Note: the PDK is modified. The flow below ran on IHP SG13G2 with a modified .lib file, in which the cells' delays, pin capacitances and power were randomly rescaled. The results are therefore not those of the original IHP SG13G2. The other PDK files (.lef, .gds, wire RC) are unchanged.

<file path="config.mk">
export PLATFORM = ihp-sg13g2
export DESIGN_NAME = div_seq_ctrl
export DESIGN_NICKNAME = d
export VERILOG_FILES = /design/src/rtl/div_seq_ctrl.sv
export SDC_FILE = /design/constraint.sdc
export NUM_CORES = 1
export LEC_CHECK = 0
export BUFFER_PORTS_ARGS = -buffer_cell sg13g2_buf_2
export CAP_MARGIN = 10
export CORE_MARGIN = 24
export CORE_UTILIZATION = 45
export DETAILED_ROUTE_END_ITERATION = 12
export GPL_ROUTABILITY_DRIVEN = 0
export LIB_FILES = /design/modified/sg13g2_stdcell_typ_1p20V_25C.lib
export PLACE_DENSITY_LB_ADDON = 0.1
export SLEW_MARGIN = 20
export SYNTH_ARGS = -nofsm -noshare
export SYNTH_HDL_FRONTEND = slang
export SYNTH_SLANG_ARGS = --single-unit
</file>
<file path="constraint.sdc">
create_clock -name clk -period 2.34 [get_ports clk]
set_clock_uncertainty 0.1 [all_clocks]
set_input_delay 0.117 -clock clk [delete_from_list [all_inputs] [get_ports clk]]
set_output_delay 0.117 -clock clk [all_outputs]
set_load 0.05 [all_outputs]
</file>
<file path="src/rtl/div_seq_ctrl.sv">
// Sequential restoring divider: one shift-subtract step per clock, registered
// quotient/remainder with a single-cycle done pulse and divide-by-zero flag.
module div_seq_ctrl #(
  parameter int unsigned size = 8
) (
  input  logic            clk,
  input  logic            rst_n,
  input  logic            start,
  input  logic [size-1:0] a,
  input  logic [size-1:0] b,
  output logic            busy,
  output logic            done,
  output logic            div_zero,
  output logic [size-1:0] consult,
  output logic [size-1:0] remainder
);

  localparam int unsigned CW = (size > 2) ? $clog2(size) : 1;
  localparam logic [CW-1:0] LAST = CW'(size - 1);

  typedef enum logic {IDLE, RUN} state_t;

  state_t          state_q;
  logic [CW-1:0]   cnt_q;
  logic [size-1:0] b_q;
  logic [size:0]   r_q;
  logic [size-1:0] q_q;
  logic            busy_q, done_q, dz_q;
  logic [size-1:0] cons_q, rem_q;

  logic [size:0]   t_d, r_d;
  logic [size-1:0] q_d;
  logic            ge_d;

  // One restoring step; all arithmetic kept at size+1 bits.
  always_comb begin
    t_d  = {r_q[size-1:0], q_q[size-1]};
    ge_d = (t_d >= {1'b0, b_q});
    r_d  = ge_d ? (t_d - {1'b0, b_q}) : t_d;
    q_d  = {q_q[size-2:0], ge_d};
  end

  always_ff @(posedge clk) begin
    if (!rst_n) begin
      state_q <= IDLE;
      cnt_q   <= '0;
      b_q     <= '0;
      r_q     <= '0;
      q_q     <= '0;
      busy_q  <= 1'b0;
      done_q  <= 1'b0;
      dz_q    <= 1'b0;
      cons_q  <= '0;
      rem_q   <= '0;
    end else begin
      done_q <= 1'b0;
      case (state_q)
        IDLE: begin
          if (start) begin
            b_q     <= b;
            q_q     <= a;
            r_q     <= '0;
            cnt_q   <= '0;
            dz_q    <= 1'b0;
            busy_q  <= 1'b1;
            state_q <= RUN;
          end
        end
        RUN: begin
          // Zero divisor finishes on the first RUN edge; q_q still holds a.
          if (b_q == '0) begin
            cons_q  <= '1;
            rem_q   <= q_q;
            dz_q    <= 1'b1;
            done_q  <= 1'b1;
            busy_q  <= 1'b0;
            state_q <= IDLE;
          end else begin
            r_q   <= r_d;
            q_q   <= q_d;
            cnt_q <= cnt_q + CW'(1);
            if (cnt_q == LAST) begin
              cons_q  <= q_d;
              rem_q   <= r_d[size-1:0];
              done_q  <= 1'b1;
              busy_q  <= 1'b0;
              state_q <= IDLE;
            end
          end
        end
        default: state_q <= IDLE;
      endcase
    end
  end

  assign busy      = busy_q;
  assign done      = done_q;
  assign div_zero  = dz_q;
  assign consult   = cons_q;
  assign remainder = rem_q;

endmodule
</file>
<file path="ihp-sg13g2_excerpts/config.mk">
# Excerpt of ihp-sg13g2/config.mk
# A value set with ?= is a default, which the design's own settings replace.
export DONT_USE_CELLS += \
sg13g2_lgcp_1 \
sg13g2_sighold \
sg13g2_slgcp_1 \
sg13g2_dfrbp_2
export CORE_MARGIN ?= 17.5
export PLACE_DENSITY ?= 0.65
export MIN_ROUTING_LAYER    ?= Metal2
export MAX_ROUTING_LAYER    ?= Metal5
</file>
<file path="ihp-sg13g2_excerpts/tech.lef">
# Excerpt of ihp-sg13g2/lef/sg13g2_tech.lef
LAYER Metal2
  TYPE ROUTING ;
  DIRECTION VERTICAL ;
  PITCH 0.48 ;
  WIDTH 0.20 ;
END Metal2
LAYER Metal3
  TYPE ROUTING ;
  DIRECTION HORIZONTAL ;
  PITCH 0.42 ;
  WIDTH 0.20 ;
END Metal3
LAYER Metal4
  TYPE ROUTING ;
  DIRECTION VERTICAL ;
  PITCH 0.48 ;
  WIDTH 0.20 ;
END Metal4
LAYER Metal5
  TYPE ROUTING ;
  DIRECTION HORIZONTAL ;
  PITCH 0.42 ;
  WIDTH 0.20 ;
END Metal5
# Excerpt of ihp-sg13g2/lef/sg13g2_stdcell.lef
SITE CoreSite
  CLASS CORE ;
  SIZE 0.48 BY 3.78 ;
END CoreSite
</file>
<file path="ihp-sg13g2_excerpts/setRC.tcl">
# Excerpt of ihp-sg13g2/setRC.tcl
# kohm/um and pF/um, for estimates until the routed wires are extracted.
set_layer_rc -layer Metal2 -resistance 2.53519E-03 -capacitance 1.69121E-04
set_layer_rc -layer Metal3 -resistance 1.54329E-03 -capacitance 1.82832E-04
set_layer_rc -layer Metal4 -resistance 6.31424E-04 -capacitance 1.66454E-04
set_layer_rc -layer Metal5 -resistance 6.84051E-04 -capacitance 8.57431E-05
set_wire_rc -signal -resistance 2.07259E-03 -capacitance 1.73072E-04
set_wire_rc -clock -resistance 2.48603E-03 -capacitance 1.44812E-04
</file>
<file path="ihp-sg13g2_excerpts/modified/cells.lib">
/* modified .lib: these are not the original PDK's values */
/* Excerpt of the modified library that the flow read. It holds, for a selection of cell families,
   the type with the most total area after synthesis of run 1. It also covers part of the worst
   setup path after synthesis of run 1. Some of that path's arcs have their delay table, with only
   the index points near the path's slews and loads. Of an arc's conditions, only those that set its
   delay on the path are kept. Further tables are examples, with their first few index points only.
   Everything else is left out. */
/* /design/modified/sg13g2_stdcell_typ_1p20V_25C.lib (modified) */
library (sg13g2_stdcell_typ_1p20V_25C) {
  delay_model : table_lookup;
  capacitive_load_unit (1,pf);
  leakage_power_unit : "1pW";
  time_unit : "1ns";
  voltage_unit : "1V";
  nom_voltage : 1.2;
  power_lut_template (POWER_7x7ds1) {
    variable_1 : input_transition_time;
    variable_2 : total_output_net_capacitance;
  }
  lu_table_template (TIMING_DELAY_7x7ds1) {
    variable_1 : input_net_transition;
    variable_2 : total_output_net_capacitance;
  }
  power_lut_template (passive_POWER_7x1ds1) {
    variable_1 : input_transition_time;
  }
  cell (sg13g2_a21oi_1) {
    area : 9.072;
    cell_leakage_power : 73.2653;
    pin (Y) {
      direction : "output";
      function : "!((A1*A2)+B1)";
      max_capacitance : 0.3;
    }
    pin (A1) {
      direction : "input";
      capacitance : 0.00325503;
      rise_capacitance : 0.00322479;
      fall_capacitance : 0.00328527;
    }
    pin (A2) {
      direction : "input";
      capacitance : 0.00329345;
      rise_capacitance : 0.00334349;
      fall_capacitance : 0.00324341;
    }
    pin (B1) {
      direction : "input";
      capacitance : 0.00310855;
      rise_capacitance : 0.0031847;
      fall_capacitance : 0.00303241;
    }
  }
  cell (sg13g2_a221oi_1) {
    area : 14.5152;
    pin (Y) {
      direction : "output";
      function : "!((A1*A2)+(B1*B2)+C1)";
      max_capacitance : 0.3;
      timing () {
        related_pin : "A2";
        timing_sense : negative_unate;
        timing_type : combinational;
        when : "(A1 * !B1 * !B2 * !C1)";
        cell_fall (TIMING_DELAY_7x7ds1) {
          index_1 ("0.0186, 0.0966, 0.174");
          index_2 ("0.001, 0.0234");
          values ( \
            "0.0656911, 0.184825", \
            "0.105188, 0.229267", \
            "0.133368, 0.269029" \
          );
        }
      }
    }
    pin (A1) {
      direction : "input";
      capacitance : 0.00320387;
      rise_capacitance : 0.00317655;
      fall_capacitance : 0.0032312;
    }
    pin (A2) {
      direction : "input";
      capacitance : 0.00324267;
      rise_capacitance : 0.00329482;
      fall_capacitance : 0.00319053;
    }
    pin (B1) {
      direction : "input";
      capacitance : 0.00315849;
      rise_capacitance : 0.00314951;
      fall_capacitance : 0.00316748;
    }
    pin (B2) {
      direction : "input";
      capacitance : 0.00326224;
      rise_capacitance : 0.00333207;
      fall_capacitance : 0.00319242;
    }
    pin (C1) {
      direction : "input";
      capacitance : 0.00308437;
      rise_capacitance : 0.00316804;
      fall_capacitance : 0.0030007;
    }
  }
  cell (sg13g2_and2_1) {
    area : 9.072;
    cell_leakage_power : 125.225;
    pin (X) {
      direction : "output";
      function : "(A*B)";
      max_capacitance : 0.3;
      timing () {
        related_pin : "A";
        timing_sense : positive_unate;
        timing_type : combinational;
        cell_rise (TIMING_DELAY_7x7ds1) {
          index_1 ("0.0186, 0.0966, 0.174");
          index_2 ("0.001, 0.0234");
          values ( \
            "0.0934795, 0.190466", \
            "0.138867, 0.237225", \
            "0.168652, 0.268175" \
          );
        }
      }
      internal_power () {
        related_pin : "B";
        rise_power (POWER_7x7ds1) {
          index_1 ("0.0186, 0.0966, 0.174");
          index_2 ("0.001, 0.0234");
          values ( \
            "0.0115221, 0.0121155", \
            "0.0111586, 0.0116898", \
            "0.0110924, 0.0115352" \
          );
        }
      }
    }
    pin (A) {
      direction : "input";
      capacitance : 0.0030765;
      rise_capacitance : 0.00307869;
      fall_capacitance : 0.0030743;
    }
    pin (B) {
      direction : "input";
      capacitance : 0.00306871;
      rise_capacitance : 0.00313329;
      fall_capacitance : 0.00300412;
    }
  }
  cell (sg13g2_buf_1) {
    area : 7.2576;
    cell_leakage_power : 67.2934;
    pin (X) {
      direction : "output";
      function : "A";
      max_capacitance : 0.3;
      timing () {
        related_pin : "A";
        timing_sense : positive_unate;
        timing_type : combinational;
        cell_rise (TIMING_DELAY_7x7ds1) {
          index_1 ("0.0186, 0.0966, 0.174");
          index_2 ("0.001, 0.0234, 0.039");
          values ( \
            "0.052683, 0.122234, 0.168424", \
            "0.0879528, 0.158182, 0.204448", \
            "0.110015, 0.181026, 0.227204" \
          );
        }
      }
    }
    pin (A) {
      direction : "input";
      capacitance : 0.00276134;
      rise_capacitance : 0.00279713;
      fall_capacitance : 0.00272554;
    }
  }
  cell (sg13g2_dfrbpq_1) {
    area : 48.9888;
    cell_leakage_power : 250.153;
    pin (Q) {
      direction : "output";
      function : "IQ";
      max_capacitance : 0.3;
      timing () {
        related_pin : "CLK";
        timing_sense : non_unate;
        timing_type : rising_edge;
        cell_fall (TIMING_DELAY_7x7ds1) {
          index_1 ("0.0186, 0.0966");
          index_2 ("0.0234, 0.039, 0.0648");
          values ( \
            "0.250942, 0.292477, 0.361031", \
            "0.296224, 0.337924, 0.406441" \
          );
        }
      }
    }
    pin (CLK) {
      direction : "input";
      capacitance : 0.00329592;
      rise_capacitance : 0.00353353;
      fall_capacitance : 0.00301871;
      internal_power () {
        rise_power (passive_POWER_7x1ds1) {
          index_1 ("0.0186, 0.0966, 0.174");
          values ( \
            "0.0181168, 0.0174832, 0.0175265" \
          );
        }
      }
    }
    pin (D) {
      direction : "input";
      capacitance : 0.00168935;
      rise_capacitance : 0.00167734;
      fall_capacitance : 0.00170137;
    }
    pin (RESET_B) {
      direction : "input";
      capacitance : 0.00605313;
      rise_capacitance : 0.00606494;
      fall_capacitance : 0.00604327;
    }
    ff (IQ,IQN) {
      clear : "RESET_B'";
      clocked_on : "CLK";
      next_state : "D";
    }
  }
  cell (sg13g2_inv_1) {
    area : 5.4432;
    cell_leakage_power : 61.1131;
    pin (Y) {
      direction : "output";
      function : "!(A)";
      max_capacitance : 0.3;
      timing () {
        related_pin : "A";
        timing_sense : negative_unate;
        timing_type : combinational;
        cell_rise (TIMING_DELAY_7x7ds1) {
          index_1 ("0.0186, 0.0966");
          index_2 ("0.001, 0.0234");
          values ( \
            "0.0312583, 0.129043", \
            "0.0605468, 0.193616" \
          );
        }
      }
    }
    pin (A) {
      direction : "input";
      capacitance : 0.00249468;
      rise_capacitance : 0.0025397;
      fall_capacitance : 0.00244967;
    }
  }
  cell (sg13g2_mux2_1) {
    area : 18.144;
    cell_leakage_power : 137.95;
    pin (X) {
      direction : "output";
      function : "(!S*A0)+(S*A1)";
      max_capacitance : 0.3;
      timing () {
        related_pin : "A0";
        timing_sense : positive_unate;
        timing_type : combinational;
        cell_rise (TIMING_DELAY_7x7ds1) {
          index_1 ("0.0186, 0.0966, 0.174");
          index_2 ("0.001, 0.0234, 0.039");
          values ( \
            "0.110423, 0.209128, 0.27117", \
            "0.16006, 0.25923, 0.321407", \
            "0.193837, 0.294255, 0.356633" \
          );
        }
      }
    }
    pin (A0) {
      direction : "input";
      capacitance : 0.00311422;
      rise_capacitance : 0.00316177;
      fall_capacitance : 0.00306665;
    }
    pin (A1) {
      direction : "input";
      capacitance : 0.00323076;
      rise_capacitance : 0.00327813;
      fall_capacitance : 0.0031834;
    }
    pin (S) {
      direction : "input";
      capacitance : 0.00565635;
      rise_capacitance : 0.00570818;
      fall_capacitance : 0.00560451;
    }
  }
  cell (sg13g2_nand2_1) {
    area : 7.2576;
    cell_leakage_power : 38.9979;
    pin (Y) {
      direction : "output";
      function : "!(A*B)";
      max_capacitance : 0.3;
    }
    pin (A) {
      direction : "input";
      capacitance : 0.00253962;
      rise_capacitance : 0.00257632;
      fall_capacitance : 0.00250291;
    }
    pin (B) {
      direction : "input";
      capacitance : 0.00262075;
      rise_capacitance : 0.00272451;
      fall_capacitance : 0.00251698;
    }
  }
  cell (sg13g2_nand2b_2) {
    area : 14.5152;
    pin (Y) {
      direction : "output";
      function : "!(!A_N*B)";
      max_capacitance : 0.6;
      timing () {
        related_pin : "A_N";
        timing_sense : positive_unate;
        timing_type : combinational;
        cell_fall (TIMING_DELAY_7x7ds1) {
          index_1 ("0.0966, 0.174");
          index_2 ("0.001, 0.0468, 0.078");
          values ( \
            "0.18358, 0.339946, 0.440187", \
            "0.222809, 0.381099, 0.481376" \
          );
        }
      }
    }
    pin (A_N) {
      direction : "input";
      capacitance : 0.00193572;
      rise_capacitance : 0.00196424;
      fall_capacitance : 0.00190721;
    }
    pin (B) {
      direction : "input";
      capacitance : 0.00494178;
      rise_capacitance : 0.00502337;
      fall_capacitance : 0.00486019;
    }
  }
  cell (sg13g2_nor2_1) {
    area : 7.2576;
    cell_leakage_power : 63.0219;
    pin (Y) {
      direction : "output";
      function : "!(A+B)";
      max_capacitance : 0.3;
      timing () {
        related_pin : "A";
        timing_sense : negative_unate;
        timing_type : combinational;
        cell_rise (TIMING_DELAY_7x7ds1) {
          index_1 ("0.0186, 0.0966, 0.174");
          index_2 ("0.001, 0.0234, 0.039");
          values ( \
            "0.0369142, 0.152167, 0.231172", \
            "0.0577373, 0.179555, 0.258826", \
            "0.0690518, 0.203452, 0.283735" \
          );
        }
      }
    }
    pin (A) {
      direction : "input";
      capacitance : 0.00307109;
      rise_capacitance : 0.0030423;
      fall_capacitance : 0.00309987;
    }
    pin (B) {
      direction : "input";
      capacitance : 0.00294825;
      rise_capacitance : 0.0030227;
      fall_capacitance : 0.00287379;
    }
  }
  cell (sg13g2_o21ai_1) {
    area : 9.072;
    cell_leakage_power : 64.5864;
    pin (Y) {
      direction : "output";
      function : "!((A1+A2)*B1)";
      max_capacitance : 0.3;
      timing () {
        related_pin : "A2";
        timing_sense : negative_unate;
        timing_type : combinational;
        cell_rise (TIMING_DELAY_7x7ds1) {
          index_1 ("0.0186, 0.0966");
          index_2 ("0.001, 0.0234, 0.039");
          values ( \
            "0.0719351, 0.266128, 0.398195", \
            "0.108114, 0.30995, 0.442451" \
          );
        }
      }
      internal_power () {
        related_pin : "B1";
        rise_power (POWER_7x7ds1) {
          index_1 ("0.0186, 0.0966");
          index_2 ("0.001, 0.0234, 0.039");
          values ( \
            "0.00291718, 0.00380181, 0.00378868", \
            "0.002653, 0.00339524, 0.00346237" \
          );
        }
      }
    }
    pin (A1) {
      direction : "input";
      capacitance : 0.00367499;
      rise_capacitance : 0.00377596;
      fall_capacitance : 0.00357402;
    }
    pin (A2) {
      direction : "input";
      capacitance : 0.00364125;
      rise_capacitance : 0.00384502;
      fall_capacitance : 0.00343749;
    }
    pin (B1) {
      direction : "input";
      capacitance : 0.0034985;
      rise_capacitance : 0.00359659;
      fall_capacitance : 0.00340041;
    }
  }
  cell (sg13g2_or2_1) {
    area : 9.072;
    cell_leakage_power : 55.1496;
    pin (X) {
      direction : "output";
      function : "(A+B)";
      max_capacitance : 0.3;
    }
    pin (A) {
      direction : "input";
      capacitance : 0.00316;
      rise_capacitance : 0.0031479;
      fall_capacitance : 0.00317208;
    }
    pin (B) {
      direction : "input";
      capacitance : 0.00294031;
      rise_capacitance : 0.00300667;
      fall_capacitance : 0.00287395;
    }
  }
  cell (sg13g2_or3_2) {
    area : 14.5152;
    pin (X) {
      direction : "output";
      function : "(A+B+C)";
      max_capacitance : 0.6;
      timing () {
        related_pin : "A";
        timing_sense : positive_unate;
        timing_type : combinational;
        cell_fall (TIMING_DELAY_7x7ds1) {
          index_1 ("0.0186, 0.0966, 0.174");
          index_2 ("0.001, 0.0468");
          values ( \
            "0.235622, 0.363533", \
            "0.27408, 0.402824", \
            "0.302738, 0.431953" \
          );
        }
      }
    }
    pin (A) {
      direction : "input";
      capacitance : 0.00330968;
      rise_capacitance : 0.00332029;
      fall_capacitance : 0.00329906;
    }
    pin (B) {
      direction : "input";
      capacitance : 0.00322757;
      rise_capacitance : 0.0032721;
      fall_capacitance : 0.00318304;
    }
    pin (C) {
      direction : "input";
      capacitance : 0.00306779;
      rise_capacitance : 0.0031936;
      fall_capacitance : 0.00294198;
    }
  }
  cell (sg13g2_tiehi) {
    area : 7.2576;
    cell_leakage_power : 40.6463;
    pin (L_HI) {
      direction : "output";
      function : "1";
    }
  }
  cell (sg13g2_xnor2_1) {
    area : 14.5152;
    pin (Y) {
      direction : "output";
      function : "!(A^B)";
      max_capacitance : 0.3;
      timing () {
        related_pin : "B";
        timing_sense : positive_unate;
        timing_type : combinational;
        when : "A";
        cell_rise (TIMING_DELAY_7x7ds1) {
          index_1 ("0.0186, 0.0966, 0.174");
          index_2 ("0.001, 0.0234");
          values ( \
            "0.065349, 0.1295", \
            "0.0963178, 0.161916", \
            "0.116812, 0.183268" \
          );
        }
      }
    }
    pin (A) {
      direction : "input";
      capacitance : 0.0053407;
      rise_capacitance : 0.00537223;
      fall_capacitance : 0.00530917;
    }
    pin (B) {
      direction : "input";
      capacitance : 0.00483389;
      rise_capacitance : 0.00485413;
      fall_capacitance : 0.00481366;
    }
  }
  cell (sg13g2_xor2_1) {
    area : 14.5152;
    cell_leakage_power : 112.738;
    pin (X) {
      direction : "output";
      function : "(A^B)";
      max_capacitance : 0.3;
    }
    pin (A) {
      direction : "input";
      capacitance : 0.00545801;
      rise_capacitance : 0.00552297;
      fall_capacitance : 0.00539304;
    }
    pin (B) {
      direction : "input";
      capacitance : 0.00487883;
      rise_capacitance : 0.00495593;
      fall_capacitance : 0.00480173;
    }
  }
}
</file>
Results with the modified .lib:
-- Cells and area after synthesis of run 1, for the excerpt's cell types
- instances and area (cell type ; number ; total area (um2)):
    dfrbpq_1 ; 47 ; 2302.5
    o21ai_1 ; 46 ; 417.3
    and2_1 ; 28 ; 254.0
    nand2_1 ; 27 ; 196.0
    a21oi_1 ; 20 ; 181.4
    a221oi_1 ; 11 ; 159.7
    mux2_1 ; 6 ; 108.9
    inv_1 ; 19 ; 103.4
    xor2_1 ; 6 ; 87.1
    nor2_1 ; 11 ; 79.8
    xnor2_1 ; 5 ; 72.6
    buf_1 ; 8 ; 58.1
    or2_1 ; 3 ; 27.2
    nand2b_2 ; 1 ; 14.5
    or3_2 ; 1 ; 14.5
    tiehi ; 1 ; 7.3
    types not in the excerpt (20) ; 72 ; 763.6
    total ; 312 ; 4847.8

-- Worst setup path after synthesis of run 1, arc by arc
OpenSTA, ideal clock, no wires.
- path kind: reg2reg
- launch clock arrival: 0.0000 ns
- arcs (cell type ; timing arc ; edge in and out ; input slew (ns) ; output load (pF) ; arc delay (ns) ; arrival at the output (ns)):
    dfrbpq_1 ; CLK -> Q ; rise -> fall ; 0.0000 ; 0.0243 ; 0.2425 ; 0.2425
    nand2b_2 ; A_N -> Y ; fall -> fall ; 0.0976 ; 0.0109 ; 0.2179 ; 0.4604
    o21ai_1 ; A2 -> Y ; fall -> rise ; 0.0926 ; 0.0096 ; 0.1840 ; 0.6445
    a221oi_1 ; A2 -> Y ; rise -> fall ; 0.1689 ; 0.0122 ; 0.1988 ; 0.8433
    or3_2 ; A -> X ; fall -> fall ; 0.1543 ; 0.0058 ; 0.3088 ; 1.1521
    a221oi_1 ; B2 -> Y ; fall -> rise ; 0.0655 ; 0.0048 ; 0.1895 ; 1.3416
    xnor2_1 ; B -> Y ; rise -> rise ; 0.1566 ; 0.0038 ; 0.1206 ; 1.4622
    o21ai_1 ; A2 -> Y ; rise -> fall ; 0.0811 ; 0.0017 ; 0.0753 ; 1.5375
- data arrival time: 1.5375 ns
- required time: 2.0823 ns
- slack: 0.5448 ns

Results with the modified .lib:
==> summary.txt, run 1 <==
Iter 0 DRT Violations: 168
Critical Path AT: 2.09 ns
DRT antenna net count: 0
Core area: 0.01019 mm^2
Largest net degree at the start of global routing: 9
IO Port Bufs: 37
Max_cap viols: 0
Slew HR: 78.99%
Clock period minus worst slack: 2.109 ns
Synth Instances: 312
IO Count: 38
WS Path Type: reg -> reg
TNS Setup: 0 ns
Vias post-DR: 2358
Chip height: 151.8 um
First-pass GRT wire length: 14720 um
DP HPWL: 7437 um
Maximum vdd drop: 5.549 mV
Row count: 26
Startpoint types: flop
Total Routing Usage GR: 5.501%
Clock Pin Slew Worst Setup and Hold Paths: 0.05 ns
Post-synthesis sequential area ratio: 47.50%
Ant. Diodes: 0
Inserted Clock Buffers: 9
Avg Cell Area, Syn: 15.54 um^2
CP Data Required Time: 2.32 ns
Origin of the critical flop-to-flop path: b_q[2]$_SDFFE_PN0P_
Final Cell Area: 0.005663 mm^2
Initial antenna violation count: 0
Post-CTS Setup Bufs: 0
Clock Tree Buf Depth: 2
Hold Slack: 0.06130 ns
Die X: 151.8 um
Final worst slack: 0.2311 ns
Remaining global-route overflow: 0
Final net count: 429
Die Area: 0.02304 mm^2
Vias in the first global route: 2376
H-tree Lvls: 3
Post-DP Area: 0.005523 mm^2
Worst-margin pin slew: 0.5267 ns
Crit path from: b_q[2]$_SDFFE_PN0P_
Register bit total from synthesis: 47
Worst skew pair latency: 0.26 ns
Setup violations, final: 0
Drc violations: 0
Yosys synthesis warning count: 1
Pins Over Slew Limit: 0
Max-fanout violation count: 0
Min-delay src: a[0]
Clock Sink Count: 47
Crit path capture type: flop
Hold Path Class: in -> reg
Pwr/cell area: 479.2 mW/mm^2
Share of post-route cells with drive strength above 1: 13.45%
Vias/cell: 5.765
FMAX: 0.4742 GHz
Dpl ws: 0.2803 ns
Well Taps: 0
Number of gates resized after cts: 0
CTS tree: done
Worst Path Max Fanout: 8
CTS root buffer: buf_4
Post-CTS Hold Buffers: 0
Syn Std Cell Area: 0.004848 mm^2
Utilization after layout: 55.57%
Final Hold Vio Count: 0
Outcome: complete, no violations
Wire per inst: 22.54 um
Yosys cell types: 36
Unrepaired setup endpoints after global routing: no
Lkg Pwr: 205.3 nW
Drt pass-1 iters: 4
Initial Util: 47.58%
Final WL: 9218 um
Area growth from synthesis to layout: 16.80%
Tcrit/Tclk final: 90.12%
-- power by group --
| part | switching (mW) | internal (mW) | total [mW] |
|---|---|---|---|
| sequential | 0.0303 | 1.87 | 1.90 |
| combinational | 0.173 | 0.168 | 0.341 |
| clock | 0.193 | 0.277 | 0.470 |
-- sequential cells by signal (all words and copies together), names as in the netlist --
register	flops
done	1
r_q	8
q_q	8
busy	1
div_zero	1
remainder	8
b_q	8
consult	8
state_q	1
cnt_q	3
-- worst max-delay path, stage by stage (launching register included) --
cell	delay [ns]
dfrbpq_1	0.29
nand2b_2	0.25
o21ai_1	0.25
a221oi_1	0.25
or3_2	0.33
a221oi_1	0.21
xnor2_1	0.11
o21ai_1	0.15
-- cell type report --
type	count	area, um^2
tie cells	47	341.1
inverters	19	103.4
flip-flops and latches	47	2302
repair buffers	54	459.0
clock buffers	10	139.7
fillers	586	4527
multi-input cells	232	2317
-- final timing paths --
kind	to	slack, ns	cells past startpoint
worst min-delay path	q_q[0]$_SDFFE_PN0P_	0.06	3
worst min register to register	consult[1]$_SDFFE_PN0P_	0.27	2
worst max-delay path	r_q[4]$_SDFFE_PN0P_	0.23	7
worst max register to register	r_q[4]$_SDFFE_PN0P_	0.23	7
-- synthesized netlist by cell type --
cell type | number | area, um^2
dfrbpq_1 | 47 | 2302
o21ai_1 | 46 | 417.3
and2_1 | 28 | 254.0
nand2_1 | 27 | 196.0
a21oi_1 | 20 | 181.4
inv_1 | 19 | 103.4
nand2b_1 | 13 | 117.9
a221oi_1 | 11 | 159.7
nand3_1 | 11 | 99.79
nor2_1 | 11 | 79.83
a22oi_1 | 8 | 86.79
buf_1 | 8 | 58.06
nor2b_1 | 8 | 72.58
mux2_1 | 6 | 108.9
nor3_1 | 6 | 54.43
xor2_1 | 6 | 87.09
xnor2_1 | 5 | 72.58
buf_2 | 4 | 36.29
nor4_1 | 4 | 43.55
a21o_1 | 3 | 38.10
or2_1 | 3 | 27.22
and3_1 | 2 | 25.40
nand3b_1 | 2 | 25.40
nand4_1 | 2 | 21.77
a21oi_2 | 1 | 14.52
buf_8 | 1 | 23.59
mux2_2 | 1 | 19.96
nand2_2 | 1 | 10.89
nand2b_2 | 1 | 14.52
nor2b_2 | 1 | 12.70
nor4_2 | 1 | 21.77
or2_2 | 1 | 10.89
or3_1 | 1 | 12.70
or3_2 | 1 | 14.52
or4_1 | 1 | 14.52
tiehi | 1 | 7.258
-- cells by family after synthesis --
family	Yosys count	share of synthesized area [%]
simple gates	125	23.32
compound gates	89	18.52
flops	47	47.50
buf+inv	32	4.566
xor+xnor	11	3.294
mux	7	2.657
other cells	1	0.1497
-- layout by cell type (no fill, tap or decap), types with 2 or more instances in the layout --
cell type / count
nand4_1: 2
dfrbpq_1: 47
nor2_1: 11
buf_2: 38
nor4_1: 4
buf_4: 9
a221oi_1: 11
and2_1: 28
inv_1: 19
a22oi_1: 8
or2_1: 3
nand2b_1: 13
nor2b_1: 8
buf_1: 17
nor3_1: 6
tiehi: 47
nand3b_1: 2
and3_1: 2
a21oi_1: 20
o21ai_1: 46
nand2_1: 27
mux2_1: 6
a21o_1: 3
xor2_1: 6
nand3_1: 11
xnor2_1: 5
-- stage by stage --
stage	cells	power [mW]
after global routing	409	2.788
final	409	2.714
after global placement	399	2.267
after CTS	409	2.723
after detailed placement	399	2.270
after floorplan	358	2.183
-- routing by layer --
metal / routed length [um] / track usage (%) / part of all wire [%]
Metal5: 0 / 0 / 0
Metal4: 173 / 0 / 1.9
Metal3: 4374 / 9.396 / 47
Metal2: 4671 / 12.98 / 51
Power figures use the tool's default switching activity.
==> inputs of run 2 (changes only) <==
clock period = 2 ns   (was 2.34 ns; I/O delays follow)
Results with the modified .lib:
==> run 2 against run 1 <==
Against the previous run:
- clock power is 16% higher
- power is 19% higher
- largest power group unchanged
- cell area is 5.0% higher
- sequential power is 17% higher
- sequential share of layout area down 1.7 points
- worst hold slack worse by 0.016 ns
- clock-buffer cell count did not move
- wire length rose by 6.4%
==> summary.txt, run 2 (synthesized netlist as in run 1, its figures left out) <==
Remaining global-route overflow: 0 (unchanged)
Drc violations: 0 (unchanged)
IO Port Bufs: 37 (unchanged)
Maximum vdd drop: 6.827 mV (was 5.549 mV)
Vias/cell: 5.622 (was 5.765)
Dpl ws: 0.06754 ns (was 0.2803 ns)
Startpoint types: flop (unchanged)
Well Taps: 0 (unchanged)
Drt pass-1 iters: 4 (unchanged)
Final WL: 9809 um (was 9218 um)
First-pass GRT wire length: 15290 um (was 14720 um)
CP Data Required Time: 2.00 ns (was 2.32 ns)
Row count: 26 (unchanged)
Worst Path Max Fanout: 4 (was 8)
Setup violations, final: 0 (unchanged)
Max-fanout violation count: 0 (unchanged)
Final Hold Vio Count: 0 (unchanged)
Share of post-route cells with drive strength above 1: 18.20% (was 13.45%)
Area growth from synthesis to layout: 22.64% (was 16.80%)
Commonest non-fill, non-tap cell in the layout: tiehi
Die X: 151.8 um (unchanged)
Initial Util: 47.58% (unchanged)
Crit path capture type: flop (unchanged)
GR Layer Usage Metal4: 0.1354% (was 0%)
FMAX: 0.5106 GHz (was 0.4742 GHz)
Inserted Clock Buffers: 9 (unchanged)
Final net count: 454 (was 429)
Sequential Area: 0.002315 mm^2 (was 0.002302 mm^2)
Grt Metal2 use: 13.83% (was 12.98%)
Clock period minus worst slack: 1.958 ns (was 2.109 ns)
GRT Metal3 Usage: 9.575% (was 9.396%)
Initial antenna violation count: 0 (unchanged)
Wire per inst: 22.60 um (was 22.54 um)
Clock Sink Count: 47 (unchanged)
Vias post-DR: 2440 (was 2358)
WS Path Type: reg -> reg (unchanged)
Largest net degree at the start of global routing: 9 (unchanged)
Worst-margin pin slew: 0.3748 ns (was 0.5267 ns)
Total Routing Usage GR: 5.768% (was 5.501%)
H-tree Lvls: 3 (unchanged)
DRT antenna net count: 0 (unchanged)
CTS root buffer: buf_4 (unchanged)
Max_cap viols: 0 (unchanged)
Pwr/cell area: 542.7 mW/mm^2 (was 479.2 mW/mm^2)
Most frequent cells in the layout: tiehi, o21ai_1, buf_2 (was dfrbpq_1, tiehi, o21ai_1)
Ant. Diodes: 0 (unchanged)
Clock Pin Slew Worst Setup and Hold Paths: 0.05 ns (about the same)
CTS tree: done (unchanged)
Slew HR: 85.05% (was 78.99%)
TNS Setup: 0 ns (unchanged)
Chip height: 151.8 um (unchanged)
Iter 0 DRT Violations: 146 (was 168)
Multi-input gate area: 0.002368 mm^2 (was 0.002317 mm^2)
Vias in the first global route: 2455 (was 2376)
Die Area: 0.02304 mm^2 (unchanged)
Gr busiest metal: Metal2 (unchanged)
Pins Over Slew Limit: 0 (unchanged)
Worst skew pair latency: 0.26 ns (about the same)
Tcrit/Tclk final: 97.92% (was 90.12%)
Critical Path AT: 1.96 ns (was 2.09 ns)
IO Count: 38 (unchanged)
Final worst slack: 0.04164 ns (was 0.2311 ns)
Unrepaired setup endpoints after global routing: yes (was no)
Outcome: complete, no violations (unchanged)
R2R Setup Slk: 0.04 ns (was 0.23 ns)
Hold Path Class: in -> reg (unchanged)
Core area: 0.01019 mm^2 (unchanged)
DP HPWL: 7806 um (was 7437 um)
Lkg Pwr: 194.3 nW (was 205.3 nW)
FILL cells: 568 (was 586)
Utilization after layout: 58.35% (was 55.57%)
Clock Tree Buf Depth: 2 (unchanged)
[run 2: cell count changes in the layout (fill, tap and decap cells not counted), sizes merged]
cell | before | now
buf | 64 | 88
dlygate4sd3 | 0 | 1
[run 2: cell type report]
| type | instances | share of cell area [%] |
|---|---|---|
| multi-input combinational | 232 | 39.82 |
| sequential | 47 | 38.94 |
| timing repair buffer | 79 | 11.38 |
| tie | 47 | 5.737 |
| clock buffer | 10 | 2.350 |
| inverter | 19 | 1.770 |
[run 2: worst paths after layout]
check	startpoint	endpoint	depth (start not counted)
setup reg to reg	b_q[2]$_SDFFE_PN0P_	remainder[7]$_SDFFE_PN0P_	8
hold reg to reg	consult[4]$_SDFFE_PN0P_	consult[4]$_SDFFE_PN0P_	2
hold / removal	start	cnt_q[2]$_SDFFE_PN0P_	4
setup / recovery	b_q[2]$_SDFFE_PN0P_	remainder[7]$_SDFFE_PN0P_	8
[run 2: metrics by stage]
| stage | instance area, um^2 | instances | hold slack, ns | power, mW |
|---|---|---|---|---|
| 6_report | 5946 | 434 | 0.04534 | 3.227 |
| 5_1_grt | 5946 | 434 | 0.04694 | 3.312 |
| 4_1_cts | 5786 | 424 | 0.03181 | 3.214 |
| 3_5_place_dp | 5630 | 413 | 0.2581 | 2.679 |
| 3_3_place_gp | 5630 | 413 | 0.2555 | 2.678 |
| 2_1_floorplan | 5182 | 358 | 0.1623 | 2.554 |
[run 2: report_power, final]
group          internal (mW)  total [mW]  switching (mW)
Clock                  0.324       0.547           0.223
Combinational          0.234       0.452           0.218
Sequential              2.20        2.23          0.0319
Total                   2.75        3.23           0.473
[run 2: metal layers]
metal	routed length [um]	part of all wire (%)
Metal2	5126	52
Metal3	4474	46
Metal4	208	2.1
Metal5	0	0
[run 2: critical path: stages, from the launching register on]
cell,delay (ns)
dfrbpq_2,0.24
nand2b_2,0.21
o21ai_1,0.24
a221oi_1,0.24
buf_1,0.12
nor3_1,0.15
xnor2_1,0.15
mux2_1,0.27
o21ai_1,0.10
[run 2: timing repair]
action,CTS,global route
hold endpoints to repair,1,0
hold buffers,1,0
setup buffers,0,10
gates resized for setup,0,21
setup endpoints to repair,0,20
==> inputs of run 3 (changes only) <==
clock period = 1.7 ns   (was 2 ns; I/O delays follow)
Results with the modified .lib:
==> run 3 against run 2 <==
Against the previous run:
- the flow now finishes with violations (negative setup slack)
- wire length increased by 4.6%
- final cell count increased by 12%
- sequential cell count stayed put
- critical path depth is 1 higher
- via count up 7.3%
- worst hold slack worse by 0.015 ns
- first-iteration DRC count rose by 12%
- highest routed layer is now Metal5
- largest power group unchanged
- utilization is 4.8 points higher
==> summary.txt, run 3 (synthesized netlist as in run 1, its figures left out) <==
Int Power: 3.346 mW (was 2.753 mW)
Multi-input gate area: 0.002400 mm^2 (was 0.002368 mm^2)
Wire per inst: 21.15 um (was 22.60 um)
Maximum vdd drop: 6.983 mV (was 6.827 mV)
Pins Over Slew Limit: 0 (unchanged)
Clock Tree Buf Depth: 2 (unchanged)
Crit path capture type: flop (unchanged)
Worst skew pair latency: 0.26 ns (about the same)
Vias/cell: 5.400 (was 5.622)
Chip height: 151.8 um (unchanged)
Drt pass-1 iters: 4 (unchanged)
WS Path Type: reg -> reg (unchanged)
Switch Pwr: 0.5936 mW (was 0.4731 mW)
IO Port Bufs: 37 (unchanged)
H-tree Lvls: 3 (unchanged)
Remaining global-route overflow: 0 (unchanged)
Final net count: 499 (was 454)
Worst-margin pin slew: 0.2999 ns (was 0.3748 ns)
Clock power share: 17.1% (was 17.0%)
Tcrit/Tclk final: 107.3% (was 97.92%)
Vias in the first global route: 2795 (was 2455)
Slew HR: 88.04% (was 85.05%)
IO Count: 38 (unchanged)
Seq pwr share: 66.3% (was 69.0%)
Hold Path Cell Cnt: 4 (unchanged)
Lkg Pwr: 177.4 nW (was 194.3 nW)
Top delay family on crit path: compound AO/OA/AOI/OAI gates (unchanged)
Initial antenna violation count: 0 (unchanged)
Sequential Area: 0.002310 mm^2 (was 0.002315 mm^2)
Most frequent cells in the layout: buf_1, buf_2, tiehi (was tiehi, o21ai_1, buf_2)
Worst Path Max Fanout: 5 (was 4)
Critical Path AT: 1.82 ns (was 1.96 ns)
Die X: 151.8 um (unchanged)
Min-delay src: start (unchanged)
Row count: 26 (unchanged)
Core area: 0.01019 mm^2 (unchanged)
Clock Pin Slew Worst Setup and Hold Paths: 0.05 ns (about the same)
Clock period minus worst slack: 1.825 ns (was 1.958 ns)
Hold Slack: 0.03009 ns (was 0.04534 ns)
R2R Setup Slk: -0.12 ns (was 0.04 ns)
Dpl ws: -0.1275 ns (was 0.06754 ns)
Vias post-DR: 2619 (was 2440)
Share of post-route cells with drive strength above 1: 20.21% (was 18.20%)
Largest net degree at the start of global routing: 9 (unchanged)
Outcome: finished, violations left (was complete, no violations)
FILL cells: 547 (was 568)
Well Taps: 0 (unchanged)
Max_cap viols: 0 (unchanged)
Crit path from: b_q[1]$_SDFFE_PN0P_ (was b_q[2]$_SDFFE_PN0P_)
DRT antenna net count: 0 (unchanged)
WHS Endpoint: cnt_q[2]$_SDFFE_PN0P_ (unchanged)
Clock Sink Count: 47 (unchanged)
First-pass GRT wire length: 16650 um (was 15290 um)
Switching Fraction: 15.07% (was 14.66%)
Final Hold Vio Count: 0 (unchanged)
Reg2Reg Depth: 9 (was 8)
Critical path buffers and inverters: 2 (was 1)
Origin of the critical flop-to-flop path: b_q[1]$_SDFFE_PN0P_ (was b_q[2]$_SDFFE_PN0P_)
Die Area: 0.02304 mm^2 (unchanged)
CP Data Required Time: 1.70 ns (was 2.00 ns)
Pwr/cell area: 612.1 mW/mm^2 (was 542.7 mW/mm^2)
Worst r2r dst: remainder[7]$_SDFFE_PN0P_ (unchanged)
DP HPWL: 8075 um (was 7806 um)
Ant. Diodes: 0 (unchanged)
Setup violations, final: 18 (was 0)
CTS tree: done (unchanged)
CTS root buffer: buf_4 (unchanged)
Area growth from synthesis to layout: 32.75% (was 22.64%)
Drc violations: 0 (unchanged)
Iter 0 DRT Violations: 163 (was 146)
Final WL: 10260 um (was 9809 um)
Startpoint types: flop (unchanged)
Total Routing Usage GR: 6.216% (was 5.768%)
Final worst slack: -0.1246 ns (was 0.04164 ns)
Initial Util: 47.58% (unchanged)
Commonest non-fill, non-tap cell in the layout: buf_1 (was tiehi)
Crit-path max cell delay: 0.27 ns (about the same)
Inserted Clock Buffers: 9 (unchanged)
Critical-path cell list: nand2b_1 > a21oi_2 > a221oi_1 > buf_2 > buf_1 > nor3_2 > xnor2_1 > mux2_1 > o21ai_1 (was nand2b_2 > o21ai_1 > a221oi_1 > buf_1 > nor3_1 > xnor2_1 > mux2_1 > o21ai_1)
Failing checks: negative setup slack
Max-fanout violation count: 0 (unchanged)
FMAX: 0.5481 GHz (was 0.5106 GHz)
Logic pwr share: 16.6% (was 14.0%)
Hold Path Class: in -> reg (unchanged)
Critical-path top delay cell: mux2_1 (unchanged)
Unrepaired setup endpoints after global routing: yes (unchanged)
run 3: changes by cell type in the layout (fill, tap and decap cells not counted), moves of 4 or more:
cell | before | now
buf_1 | 34 | 63
buf_2 | 44 | 53
buf_8 | 1 | 5
inv_1 | 18 | 25
nand2_1 | 26 | 19
nand2_2 | 2 | 9
run 3: how the worst max path moves through the flow:
stage	end	slack (ns)	cells after the start
6_report	remainder[7]$_SDFFE_PN0P_	-0.12	9
3_5_place_dp	r_q[5]$_SDFFE_PN0P_	-0.13	8
4_1_cts	remainder[2]$_SDFFE_PN0P_	-0.09	8
3_3_place_gp	q_q[7]$_SDFFE_PN0P_	-0.15	10
5_1_grt	remainder[6]$_SDFFE_PN0P_	-0.25	8
2_1_floorplan	r_q[4]$_SDFFE_PN0P_	-0.02	7
run 3: per-layer routing:
| metal | GRT usage, % | part of all wire [%] | wire [um] |
|---|---|---|---|
| Metal4 | 0.1354 | 4.7 | 482 |
| Metal5 | 0 | 0.17 | 17 |
| Metal2 | 15.13 | 51 | 5242 |
| Metal3 | 10.16 | 44 | 4514 |
run 3: through the flow:
step | power (mW) | util (%) | instances | setup TNS [ns] | area (um^2)
after floorplan | 3.006 | - | 358 | -0.06026 | 5195
after global placement | 3.206 | 58.40 | 449 | -1.738 | 5951
after detailed placement | 3.214 | 58.40 | 449 | -2.324 | 5951
after CTS | 3.892 | 61.34 | 474 | -0.7839 | 6251
after global routing | 4.055 | 63.16 | 485 | -4.224 | 6436
final | 3.939 | 63.16 | 485 | -1.073 | 6436
run 3: worst reg2reg max path: stages, from the launching register on:
cell and delay (ns):
dfrbpq_2 0.26, nand2b_1 0.19, a21oi_2 0.16, a221oi_1 0.14, buf_2 0.13, buf_1 0.09
nor3_2 0.10, xnor2_1 0.13, mux2_1 0.27, o21ai_1 0.11
run 3: layout make-up:
type	count	area share [%]
tie cells	47	5.300
inverters	19	1.607
multi-input cells	232	37.30
repair buffers	124	17.23
clock buffers	10	2.171
clock inverters	6	0.5075
flip-flops and latches	47	35.89
run 3: what timing repair did:
| action | CTS | global route |
|---|---|---|
| setup buffers | 7 | 11 |
| gates resized for setup | 10 | 21 |
| pin swaps | 21 | 12 |
| hold endpoints to repair | 3 | 0 |
| hold buffers | 2 | 0 |
| setup endpoints to repair | 32 | 26 |
run 3: power groups by stage:
stage | clock network, mW | logic, mW | registers (mW)
after floorplan | 0 | 0.320 | 2.69
after global placement | 0 | 0.559 | 2.65
after detailed placement | 0 | 0.566 | 2.65
after CTS | 0.693 | 0.589 | 2.61
after global routing | 0.734 | 0.706 | 2.61
final | 0.673 | 0.654 | 2.61
